## config.mk

```make
export PLATFORM = ihp-sg13g2
export DESIGN_NAME = hm_codec_arbiter
export DESIGN_NICKNAME = d
export VERILOG_FILES = /design/src/rtl/hm_codec_arbiter.sv
export SDC_FILE = /design/constraint.sdc
export NUM_CORES = 1
export LEC_CHECK = 0
export ABC_AREA = 1
export CORE_MARGIN = 20
export CORE_UTILIZATION = 30
export DETAILED_ROUTE_END_ITERATION = 10
export DONT_BUFFER_PORTS = 1
export PLACE_DENSITY = 0.45
export SLEW_MARGIN = 5
export SYNTH_ARGS = -nofsm -noshare
export SYNTH_HDL_FRONTEND = slang
export SYNTH_SLANG_ARGS = --single-unit
```

## constraint.sdc

```tcl
create_clock -name clk -period 4.07 [get_ports clk]
set_clock_uncertainty 0.2 [all_clocks]
set_input_delay 1.221 -clock clk [delete_from_list [all_inputs] [get_ports clk]]
set_output_delay 1.221 -clock clk [all_outputs]
set_load 0.005 [all_outputs]
```

## src/rtl/hm_codec_arbiter.sv

```systemverilog
// Round-robin arbiter sharing one Hamming(7,4) encoder/decoder between requesters A and B; optional corrected-word counter under HM_ARB_ERRCNT_EN.
// Latency: 1 cycle from accept to out_valid, with a throughput of 1 result per cycle.
// Backpressure: a single result slot; a request is granted only when the slot is empty or is being drained this cycle.

module hm_enc (
  input  logic [3:0] info,
  output logic [6:0] code
);
  // Data occupies codeword positions 3,5,6,7; parity occupies positions 1,2,4.
  always_comb begin
    code    = '0;
    code[2] = info[0];
    code[4] = info[1];
    code[5] = info[2];
    code[6] = info[3];
    code[0] = info[0] ^ info[1] ^ info[3];
    code[1] = info[0] ^ info[2] ^ info[3];
    code[3] = info[1] ^ info[2] ^ info[3];
  end
endmodule

module hm_dec (
  input  logic [6:0] code,
  output logic [3:0] info,
  output logic [2:0] syn
);
  logic [6:0] flip;
  logic [6:0] fixed;

  always_comb begin
    syn[0] = code[0] ^ code[2] ^ code[4] ^ code[6];
    syn[1] = code[1] ^ code[2] ^ code[5] ^ code[6];
    syn[2] = code[3] ^ code[4] ^ code[5] ^ code[6];
    flip   = '0;
    if (syn != 3'd0) flip[syn - 3'd1] = 1'b1;
    fixed  = code ^ flip;
    // The info word is returned with r2 as its MSB.
    info   = {fixed[2], fixed[4], fixed[5], fixed[6]};
  end
endmodule

module hm_codec_arbiter #(
  parameter int CNT_W   = 8,
  parameter int RR_INIT = 0
) (
  input  logic             clk,
  input  logic             rst_n,
  input  logic             a_valid,
  input  logic             a_op,
  input  logic [6:0]       a_data,
  output logic             a_ready,
  input  logic             b_valid,
  input  logic             b_op,
  input  logic [6:0]       b_data,
  output logic             b_ready,
  output logic             out_valid,
  output logic [6:0]       out_data,
  output logic             out_id,
  output logic             out_op,
  output logic             out_corr,
  input  logic             out_ready,
  output logic [CNT_W-1:0] err_count,
  input  logic             err_clr
);
  typedef enum logic {EMPTY, FULL} slot_state_t;

  typedef struct packed {
    logic [6:0] data;
    logic       id;
    logic       op;
    logic       corr;
  } result_t;

  slot_state_t state, state_nxt;
  result_t     res_q, res_nxt;
  logic        pref_b;
  logic        free, grant_a, grant_b, grant;
  logic        sel_op;
  logic [6:0]  sel_data;
  logic [6:0]  enc_code;
  logic [3:0]  dec_info;
  logic [2:0]  dec_syn;

  always_comb begin
    state_nxt = state;
    free      = (state == EMPTY) || out_ready;
    grant_a   = rst_n && free && a_valid && (!b_valid || !pref_b);
    grant_b   = rst_n && free && b_valid && (!a_valid || pref_b);
    grant     = grant_a || grant_b;
    case (state)
      EMPTY:   if (grant) state_nxt = FULL;
      FULL:    if (out_ready && !grant) state_nxt = EMPTY;
      default: state_nxt = EMPTY;
    endcase
  end

  always_ff @(posedge clk) begin
    if (!rst_n) state <= EMPTY;
    else        state <= state_nxt;
  end

  always_ff @(posedge clk) begin
    if (!rst_n)       pref_b <= (RR_INIT != 0);
    else if (grant_a) pref_b <= 1'b1;
    else if (grant_b) pref_b <= 1'b0;
  end

  // The shared codec always sees the granted requester's payload.
  assign sel_op   = grant_b ? b_op   : a_op;
  assign sel_data = grant_b ? b_data : a_data;

  hm_enc u_enc (.info(sel_data[3:0]), .code(enc_code));
  hm_dec u_dec (.code(sel_data), .info(dec_info), .syn(dec_syn));

  always_comb begin
    res_nxt.id   = grant_b;
    res_nxt.op   = sel_op;
    res_nxt.data = sel_op ? enc_code : {3'b000, dec_info};
    res_nxt.corr = !sel_op && (dec_syn != 3'd0);
  end

  always_ff @(posedge clk) begin
    if (!rst_n)     res_q <= '0;
    else if (grant) res_q <= res_nxt;
  end

  assign a_ready   = grant_a;
  assign b_ready   = grant_b;
  assign out_valid = (state == FULL);
  assign out_data  = res_q.data;
  assign out_id    = res_q.id;
  assign out_op    = res_q.op;
  assign out_corr  = res_q.corr;

`ifdef HM_ARB_ERRCNT_EN
  logic [CNT_W-1:0] cnt_q;

  // Clear has priority; the count sticks at all-ones.
  always_ff @(posedge clk) begin
    if (!rst_n || err_clr)
      cnt_q <= '0;
    else if (grant && res_nxt.corr && (cnt_q != {CNT_W{1'b1}}))
      cnt_q <= cnt_q + CNT_W'(1);
  end

  assign err_count = cnt_q;
`else
  logic unused_err_clr;

  assign unused_err_clr = err_clr;
  assign err_count      = '0;
`endif
endmodule

```

# After elaboration in Yosys (flattened, before gate mapping)
# Cells that the tools add are included.
# totals
wordCells,54
register_bits,12
out_inout_bits,21
# classes
n_reduce_logical,19
bitwise,15
n_lt_le_gt_ge,2
n_addsub,1
n_mux,11
# ops
op,count
$mux 7,3
$xor 1x1->1,13
$logic_and 1x1->1,8
$xor 7x7->7,1
$mux 1,6
$logic_not 1->1,5
$logic_or 1x1->1,4
$lt 3x4->1 const B,1
$demux 1 s3,1
$ge 3x1->1 const B,1
$reduce_bool 3->1,1
$sub 3x1->3 const B,1
$pmux 1 s2,1
$reduce_bool 2->1,1
$not 1->1,1

# Depth between registers and ports, before layout
# Gate-level depths: netlist (run 1).
# depth
word_depth,17
depth_mapped,17
mapped_depth_nobuf,16

# Hierarchy
# A second synthesis (run 1) with hierarchy kept.
# hier_totals
cells_unflattened,166
area_unflattened_um2,2024.9
# modules_own_cells
mod,cells_per_inst,n_inst,area_each_um2
hm_codec_arbiter,97,1,1400.7
hm_dec,46,1,444.5
hm_enc,23,1,179.6

# Least setup slack after synthesis (run 1)
# No wires, ideal clock.
# synth_timing
path_kind,input to output
startpoint,in out_ready
endpoint,out a_ready
path_stages,5
n_path_buf,1
required_ns,2.649
arrival_time_ns,1.664
setup_slack_ns,0.985
cell_sequence,inv_2 a21oi_2 buf_2 nand3_1 inv_1
# synth_between
elab_chain_cells,4
# synth_lines
element,line_no,source
from (decl),61,"input logic out_ready,"
$logic_or 1x1->1,86,free = (state == EMPTY) || out_ready;
$logic_and 1x1->1 (3 in series),87,grant_a = rst_n && free && a_valid && (!b_valid || !pref_b);
to (decl),51,"output logic a_ready,"
# Every way passes these cells.

# Worst setup path after layout (run 1)
# layout_timing
startpoint,in rst_n
endpoint,out b_ready
# layout_between
elab_chain_cells,3
# layout_lines
element,line_no,source
from (decl),47,"input logic rst_n,"
$logic_and 1x1->1 (3 in series),88,grant_b = rst_n && free && b_valid && (!a_valid || pref_b);
to (decl),55,"output logic b_ready,"
# Every way passes these cells.

==> results of run 1 <==
[where the power goes]
part	switching, mW	internal [mW]	total (mW)
clock	0.0235	0.0271	0.0509
combinational	0.0571	0.0319	0.0890
sequential	0.00549	0.174	0.179
[per-layer routing]
metal	track usage	wire, um	vias up
Metal5	0	13	-
Metal4	0	24	5
Metal3	0.06683	1892	14
Metal2	0.1022	2298	430
Metal1	-	-	580
[worst min path at each step]
stage                 from  endpoint  slack (ps)  cells past startpoint
global placement    pref_b    pref_b         100                      2
finish              pref_b    pref_b         120                      2
floorplan           pref_b    pref_b          80                      2
CTS                 pref_b    pref_b         110                      2
detailed placement  pref_b    pref_b         100                      2
global route        pref_b    pref_b         140                      2
[sequential cells by signal, indices dropped and copies added, names as in the netlist]
| register | count |
|---|---|
| out_valid | 1 |
| out_corr | 1 |
| out_op | 1 |
| pref_b | 1 |
| out_id | 1 |
| out_data | 7 |
[cells in the mapped netlist (all sizes together)]
| cell type | number |
|---|---|
| nand3 | 18 |
| inv | 14 |
| dfrbpq | 12 |
| nor2 | 11 |
| o21ai | 5 |
| a22oi | 5 |
| nand2b | 5 |
| tielo | 1 |
| xnor2 | 11 |
| nor2b | 2 |
| nor3 | 1 |
| a21oi | 9 |
| tiehi | 1 |
| buf | 13 |
| nand3b | 4 |
| nand2 | 67 |
[cell type report]
class | count | area, um^2 | share of cell area
tie | 20 | 145.2 | 0.06745
clock buffer | 3 | 43.55 | 0.02024
timing repair buffer | 7 | 50.80 | 0.02361
multi-input combinational | 138 | 1245 | 0.5784
inverter | 14 | 79.83 | 0.03710
sequential | 12 | 587.9 | 0.2732
[logic make-up after synthesis]
group / Yosys count / synth area share
AND/OR/NAND/NOR: 108 / 0.4420
other: 2 / 0.007144
XOR/XNOR: 11 / 0.07858
buffers and inverters: 27 / 0.09108
flip-flops: 12 / 0.2893
AO/OA/AOI/OAI: 19 / 0.09188
[worst max-delay path, stage by stage]
cell	delay (ps)
inv_2	30
a21oi_2	70
buf_1	170
nand2_2	110
inv_1	100
==> results.cfg, run 1 <==
[finish]
final_common_cell = nand2_1
final_cells = 194
fillCellCount = 461
nets = 218
antennaDiodeCount = 0
syn_to_final_growth_pct = 5.893
layout-drive-gt1-share = 0.09278
layout_common_cells = nand2_1, nand3_1, inv_1, dfrbpq_1, tiehi
final_core_util = 0.3303
fin_area_um2 = 2152

[sta]
tns_ps = 0
final-hold-violation-count = 0
slew_violations = 0
report.final.setup_viol = 0
final.period_utilization = 0.7692
fin_crit_ps = 3131
tightest_slew_ps = 292.8
timing.slew.headroom = 0.8832
hold_slack_ps = 115.7
drv_fanout = 0
fin_ws_ps = 939.4
max_freq_mhz = 319.4
rsz0062_at_grt = false

[placement]
place_ws_ps = 906.5
hpwl_um = 3731
dpl.cell_count = 191
portBuffers = 0
dpl_cell_area_um2 = 2108
gp_congestion = 0.5355

[die]
die-area_um2 = 14960
initial_utilization = 0.3119
die-width_um = 122.3
die_h_um = 122.3
core_um2 = 6516
top_level_ports = 43
num_tap_cells = 0
rows = 21

[detailed_routing]
drc = 0
routed_wl_um = 4229
drt_iter0_drc = 59
ant_nets = 0
via_per_inst = 5.304
dr.pass1.iters = 4
wl_per_cell_um = 21.80
vias = 1029

[clock_network]
cts.repair.resized = 0
post-cts-setup-buffers = 0
clockBufferDepth = 2
cts_max_level = 1
cts_hold_buf = 0
cts-buffers-inserted = 3
root_buffer = buf_4
cts_tree = done
cts_sinks = 12
clk_latency_ps = 170
clkTransAtPathRegs_ps = 40

[worst_setup_path]
crit_path_end = b_ready
r2r_start = out_valid
path_class = input pin to output pin
crit_fanout = 8
r2r-end = out_data[1]
worstPathRequired_ps = 2650
arrival_ps = 1710
cp-startpoint = rst_n
rr_worst_depth = 16
worstSetupEndpointType = output pin
reg2reg_slack_ps = 1920
start_kind = input pin

[grt]
overflow = 0
grt_max_degree = 9
grt_pass1_vias = 1037
track_usage = 0.04124
grt_first_pass_wirelength_um = 6710
grt_antenna_before_repair = 0

[yosys]
synth_area_leaders = dfrbpq_1, nand2_1, nand3_1, xnor2_1, nand2_2
netlist.top_cell.by_area = dfrbpq_1
avgSynthCellArea_um2 = 11.35
syn_area_um2 = 2032
synth_cell_types = 23
ys_warn_count = 1
yosysTopAreaCellShare = 0.2893
synthCells = 179
yosys_register_bits = 12
synth.yosys.seq_area_share = 0.2893

[power]
ir_drop_mv = 0.8976
p_total_uw = 319.1
power_leakage_nw = 275.1
powerDensity_nw_per_um2 = 148.3

[run_status]
status = finished, final reports clean

[min_path]
min_path_type = flip-flop to flip-flop

[flow_run]
drv_cap = 0
No activity file was read; power rests on OpenSTA's default activity.
==> run 2: changes to the inputs <==
PLACE_DENSITY = 0.47   (was 0.45)
clock period = 2.8 ns   (was 4.07 ns; I/O delays follow)
==> run 2 against run 1 <==
Net effect:
- sequential share of layout area is the same
- via count grew 1.5%
- count of clock-buffer cells in the layout is the same
- global-route usage grew 0.18 points
- sequential power grew 45%
- critical path type is now input pin to flip-flop
- largest cell class unchanged
- largest power group unchanged
==> results.cfg, run 2 (same netlist as run 1, synthesis figures left out) <==
[finish]
largest_reg_flops = 7
layout-drive-gt1-share = 0.09278
syn_to_final_growth_pct = 5.893
antennaDiodeCount = 0
layout_common_cells = nand2_1, nand3_1, inv_1, dfrbpq_1, tiehi
nets = 218
seqCellArea_um2 = 587.9
multiInputGateArea_um2 = 1245
fillCellCount = 459
final_common_cell = nand2_1

[worst_setup_path]
cp_slowest_cell = buf_1
crit_fanout = 8
rr_worst_depth = 15
cp_num_buf_inv = 1
path_class = input pin to flip-flop
worstPathRequired_ps = 2650
r2r_start = pref_b
reg2reg_slack_ps = 860
arrival_ps = 2260
cp_slowest_stage_delay_ps = 170
start_kind = input pin
worstSetupEndpointType = flip-flop
crit_path_frequent_cell = nand2_1
crit_chain = nand2_1 -> nand2_2 -> nand2_2 -> buf_1 -> nand2_1 -> nand2_1 -> xnor2_1 -> nand2_1 -> nand2_1 -> nor2_2 -> nand2_1 -> nand2_1 -> nand2_1 -> nor2b_1 -> nor2b_1
crit_family = simple AND/OR/NAND/NOR gates
r2r-end = out_data[3]

[sta]
drv_fanout = 0
timing.slew.headroom = 0.8789
report.final.setup_viol = 0
fin_crit_ps = 2411
rsz0062_at_grt = false
tns_ps = 0
max_freq_mhz = 414.9
slew_violations = 0
tightest_slew_ps = 303.5
final-hold-violation-count = 0
final.period_utilization = 0.8609

[die]
die-width_um = 122.3
die_h_um = 122.3
rows = 21
core_um2 = 6516
initial_utilization = 0.3119
num_tap_cells = 0
die-area_um2 = 14960
top_level_ports = 43

[grt]
grt_max_degree = 9
overflow = 0
grt_antenna_before_repair = 0
gr-usage-metal2 = 0.1087
track_usage = 0.04307
grtUsagemetal3 = 0.06832
grt_pass1_vias = 1124
grt_first_pass_wirelength_um = 6976
grt_busiest_layer = Metal2
use_metal4 = 0

[detailed_routing]
vias = 1044
dr.pass1.iters = 4
via_per_inst = 5.381
drc = 0
routed_wl_um = 4348
wl_per_cell_um = 22.41
drt_iter0_drc = 64
ant_nets = 0

[min_path]
hp-start = pref_b
hold_depth = 2
min_delay_worst_endpoint = pref_b
min_path_type = flip-flop to flip-flop

[power]
power_leakage_nw = 274.7
ir_drop_mv = 7.409
p_total_uw = 464.3
powerDensity_nw_per_um2 = 215.7

[clock_network]
clk_latency_ps = 170
cts_sinks = 12
post-cts-setup-buffers = 0
clkTransAtPathRegs_ps = 40
clockBufferDepth = 2
cts_tree = done
cts.repair.resized = 0
cts_hold_buf = 0
root_buffer = buf_4
cts-buffers-inserted = 3
cts_max_level = 1

[run_status]
status = finished, final reports clean

[placement]
gp_congestion = 0.5240
hpwl_um = 3795
portBuffers = 0

[flow_run]
drv_cap = 0
run 2: cell counts in the layout (fill, tap and decap cells not counted):
Identical to the previous run, type by type.
run 2: stage by stage:
stage          std cells  setup WS (ps)  cell area, um^2  utilization  hold slack, ps
4_1_cts              194          389.6             2152       0.3303           112.3
5_1_grt              194          177.5             2152       0.3303           149.3
3_5_place_dp         191          217.1             2108       0.3236           99.70
6_report             194          389.5             2152       0.3303           105.2
3_3_place_gp         191          269.1             2108       0.3236           95.57
2_1_floorplan        197          476.7             2163            -           79.57
run 2: power by group:
group / internal, mW / switching, mW
registers: 0.253 / 0.00787
clock network: 0.0394 / 0.0333
logic: 0.0464 / 0.0845
total: 0.338 / 0.126
run 2: metal layers:
metal / wire length, um / share of wire / vias to the layer above
Metal1: - / - / 582
Metal2: 2454 / 0.56 / 456
Metal3: 1860 / 0.43 / 6
Metal4: 32 / 0.0074 / 0
Metal5: 0 / 0 / -
run 2: worst register-to-register path: cells and delay by family, from the launching register on:
kind	cells	stage delay (ps)
and+or+nand+nor	13	1090
DFF	1	190
buffers and inverters	1	170
xor gates and xnor gates	1	170
run 2: final cells by class:
class                      instances  share of cell area
timing repair buffer               7             0.02361
inverter                          14             0.03710
clock buffer                       3             0.02024
multi-input combinational        138              0.5784
sequential                        12              0.2732
tie                               20             0.06745
run 2: worst max path at each step:
stage	from	endpoint	slack (ps)	cells past startpoint
floorplan	out_ready	a_ready	480	5
global placement	rst_n	out_data[3]	270	15
detailed placement	rst_n	out_data[3]	220	15
CTS	b_valid	b_ready	390	5
global route	a_valid	out_data[2]	180	16
finish	b_valid	out_data[3]	390	15
==> run 3: changes to the inputs <==
CORE_MARGIN = 17   (was 20)
CORE_UTILIZATION = 25   (was 30)
PLACE_DENSITY = 0.41   (was 0.47)
==> run 3 against run 2 <==
Net effect:
- core utilization shrank 5.5 points
- clock power grew 6.0%
- sequential share of layout area is the same
- largest cell class unchanged
==> results.cfg, run 3 (same netlist as run 1, synthesis figures left out) <==
[run_status]
status = finished, final reports clean

[grt]
grt_pass1_vias = 1027
grt_max_degree = 9
grt_antenna_before_repair = 0
track_usage = 0.04124
grt_first_pass_wirelength_um = 6962
overflow = 0

[sta]
rsz0062_at_grt = false
tightest_slew_ps = 259.0
final-hold-violation-count = 0
tns_ps = 0
max_freq_mhz = 417.4
drv_fanout = 0
timing.slew.headroom = 0.8967
fin_crit_ps = 2396
report.final.setup_viol = 0
slew_violations = 0
fin_ws_ps = 404.5
final.period_utilization = 0.8555

[clock_network]
cts_tree = done
cts_hold_buf = 0
clk_latency_ps = 170
cts-buffers-inserted = 3
root_buffer = buf_4
cts_max_level = 1
clkTransAtPathRegs_ps = 50
cts.repair.resized = 0
post-cts-setup-buffers = 0
clockBufferDepth = 2
cts_sinks = 12

[detailed_routing]
wl_metal3_um = 1691
ant_nets = 0
wl_per_cell_um = 23.36
wl_metal4_um = 99
via_per_inst = 5.443
metal2Wirelength_um = 2740
drc = 0
dr.pass1.iters = 4
drt_iter0_drc = 71
top_layer_used = Metal4
routed_wl_um = 4531
vias = 1056

[die]
top_level_ports = 43
rows = 23
num_tap_cells = 0
die-area_um2 = 15420
die-width_um = 124.2
core_um2 = 7804
die_h_um = 124.2
initial_utilization = 0.2604

[worst_setup_path]
start_kind = input pin
worstSetupEndpointType = output pin
arrival_ps = 1360
path_class = input pin to output pin
worstPathRequired_ps = 1760
crit_fanout = 7

[placement]
place_ws_ps = 260.1
portBuffers = 0
hpwl_um = 3903
dpl.cell_count = 191
gp_congestion = 0.5237

[min_path]
min_path_type = flip-flop to flip-flop

[finish]
multiInputGateArea_um2 = 1245
final_cells = 194
seqCellArea_um2 = 587.9
syn_to_final_growth_pct = 5.893
largest_reg_flops = 7
layout-drive-gt1-share = 0.09278
nets = 218
antennaDiodeCount = 0
final_common_cell = nand2_1
fillCellCount = 573
layout_common_cells = nand2_1, nand3_1, inv_1, dfrbpq_1, tiehi

[power]
power_leakage_nw = 353.4
pwr-share-clk = 0.164
ir_drop_mv = 2.084
p_sw_frac = 0.2811
combPwrFrac = 0.284
sequentialPowerShare = 0.552
p_int_uw = 338.1
switchingPower_uw = 132.3
powerDensity_nw_per_um2 = 218.8

[flow_run]
drv_cap = 0
run 3: cell counts in the layout (fill, tap and decap cells not counted):
Identical to the previous run, type by type.
run 3: power by group through the flow:
stage / registers, mW / logic (mW) / clock network, mW
2_1_floorplan: 0.260 / 0.109 / 0
3_3_place_gp: 0.264 / 0.129 / 0
3_5_place_dp: 0.264 / 0.133 / 0
4_1_cts: 0.261 / 0.133 / 0.0808
5_1_grt: 0.262 / 0.152 / 0.0871
6_report: 0.260 / 0.134 / 0.0773
run 3: path summary, 6_finish.rpt:
kind,start,end,slack [ps],cells after the start
worst min-delay path,pref_b,pref_b,110,2
worst max register to register,out_valid,out_data[3],890,13
worst min register to register,pref_b,pref_b,110,2
worst max-delay path,rst_n,b_ready,400,5
run 3: layout make-up:
type	count	share of cell area
Clock buffer	3	0.02024
Inverter	14	0.03710
Multi-Input combinational cell	138	0.5784
Sequential cell	12	0.2732
Tie cell	20	0.06745
Timing Repair Buffer	7	0.02361
run 3: critical path: stages:
cell and delay [ps]:
inv_2 30, a21oi_2 130, nand2_2 100, buf_1 150, inv_1 100
run 3: layer usage:
| metal | up-vias | GRT usage |
|---|---|---|
| Metal1 | 582 | - |
| Metal2 | 448 | 0.1187 |
| Metal3 | 26 | 0.05367 |
| Metal4 | 0 | 0.001541 |
| Metal5 | - | 0 |
run 3: through the flow:
stage                     hold WS [ps]  power [mW]  cell area [um^2]  utilization
after detailed placement         102.4      0.3969              2108       0.2702
final                            113.5      0.4708              2152       0.2758
after global routing             139.7      0.5009              2152       0.2758
after floorplan                  79.57      0.3690              2163            -
after global placement           94.82      0.3931              2108       0.2702
after CTS                        115.9      0.4752              2152       0.2758
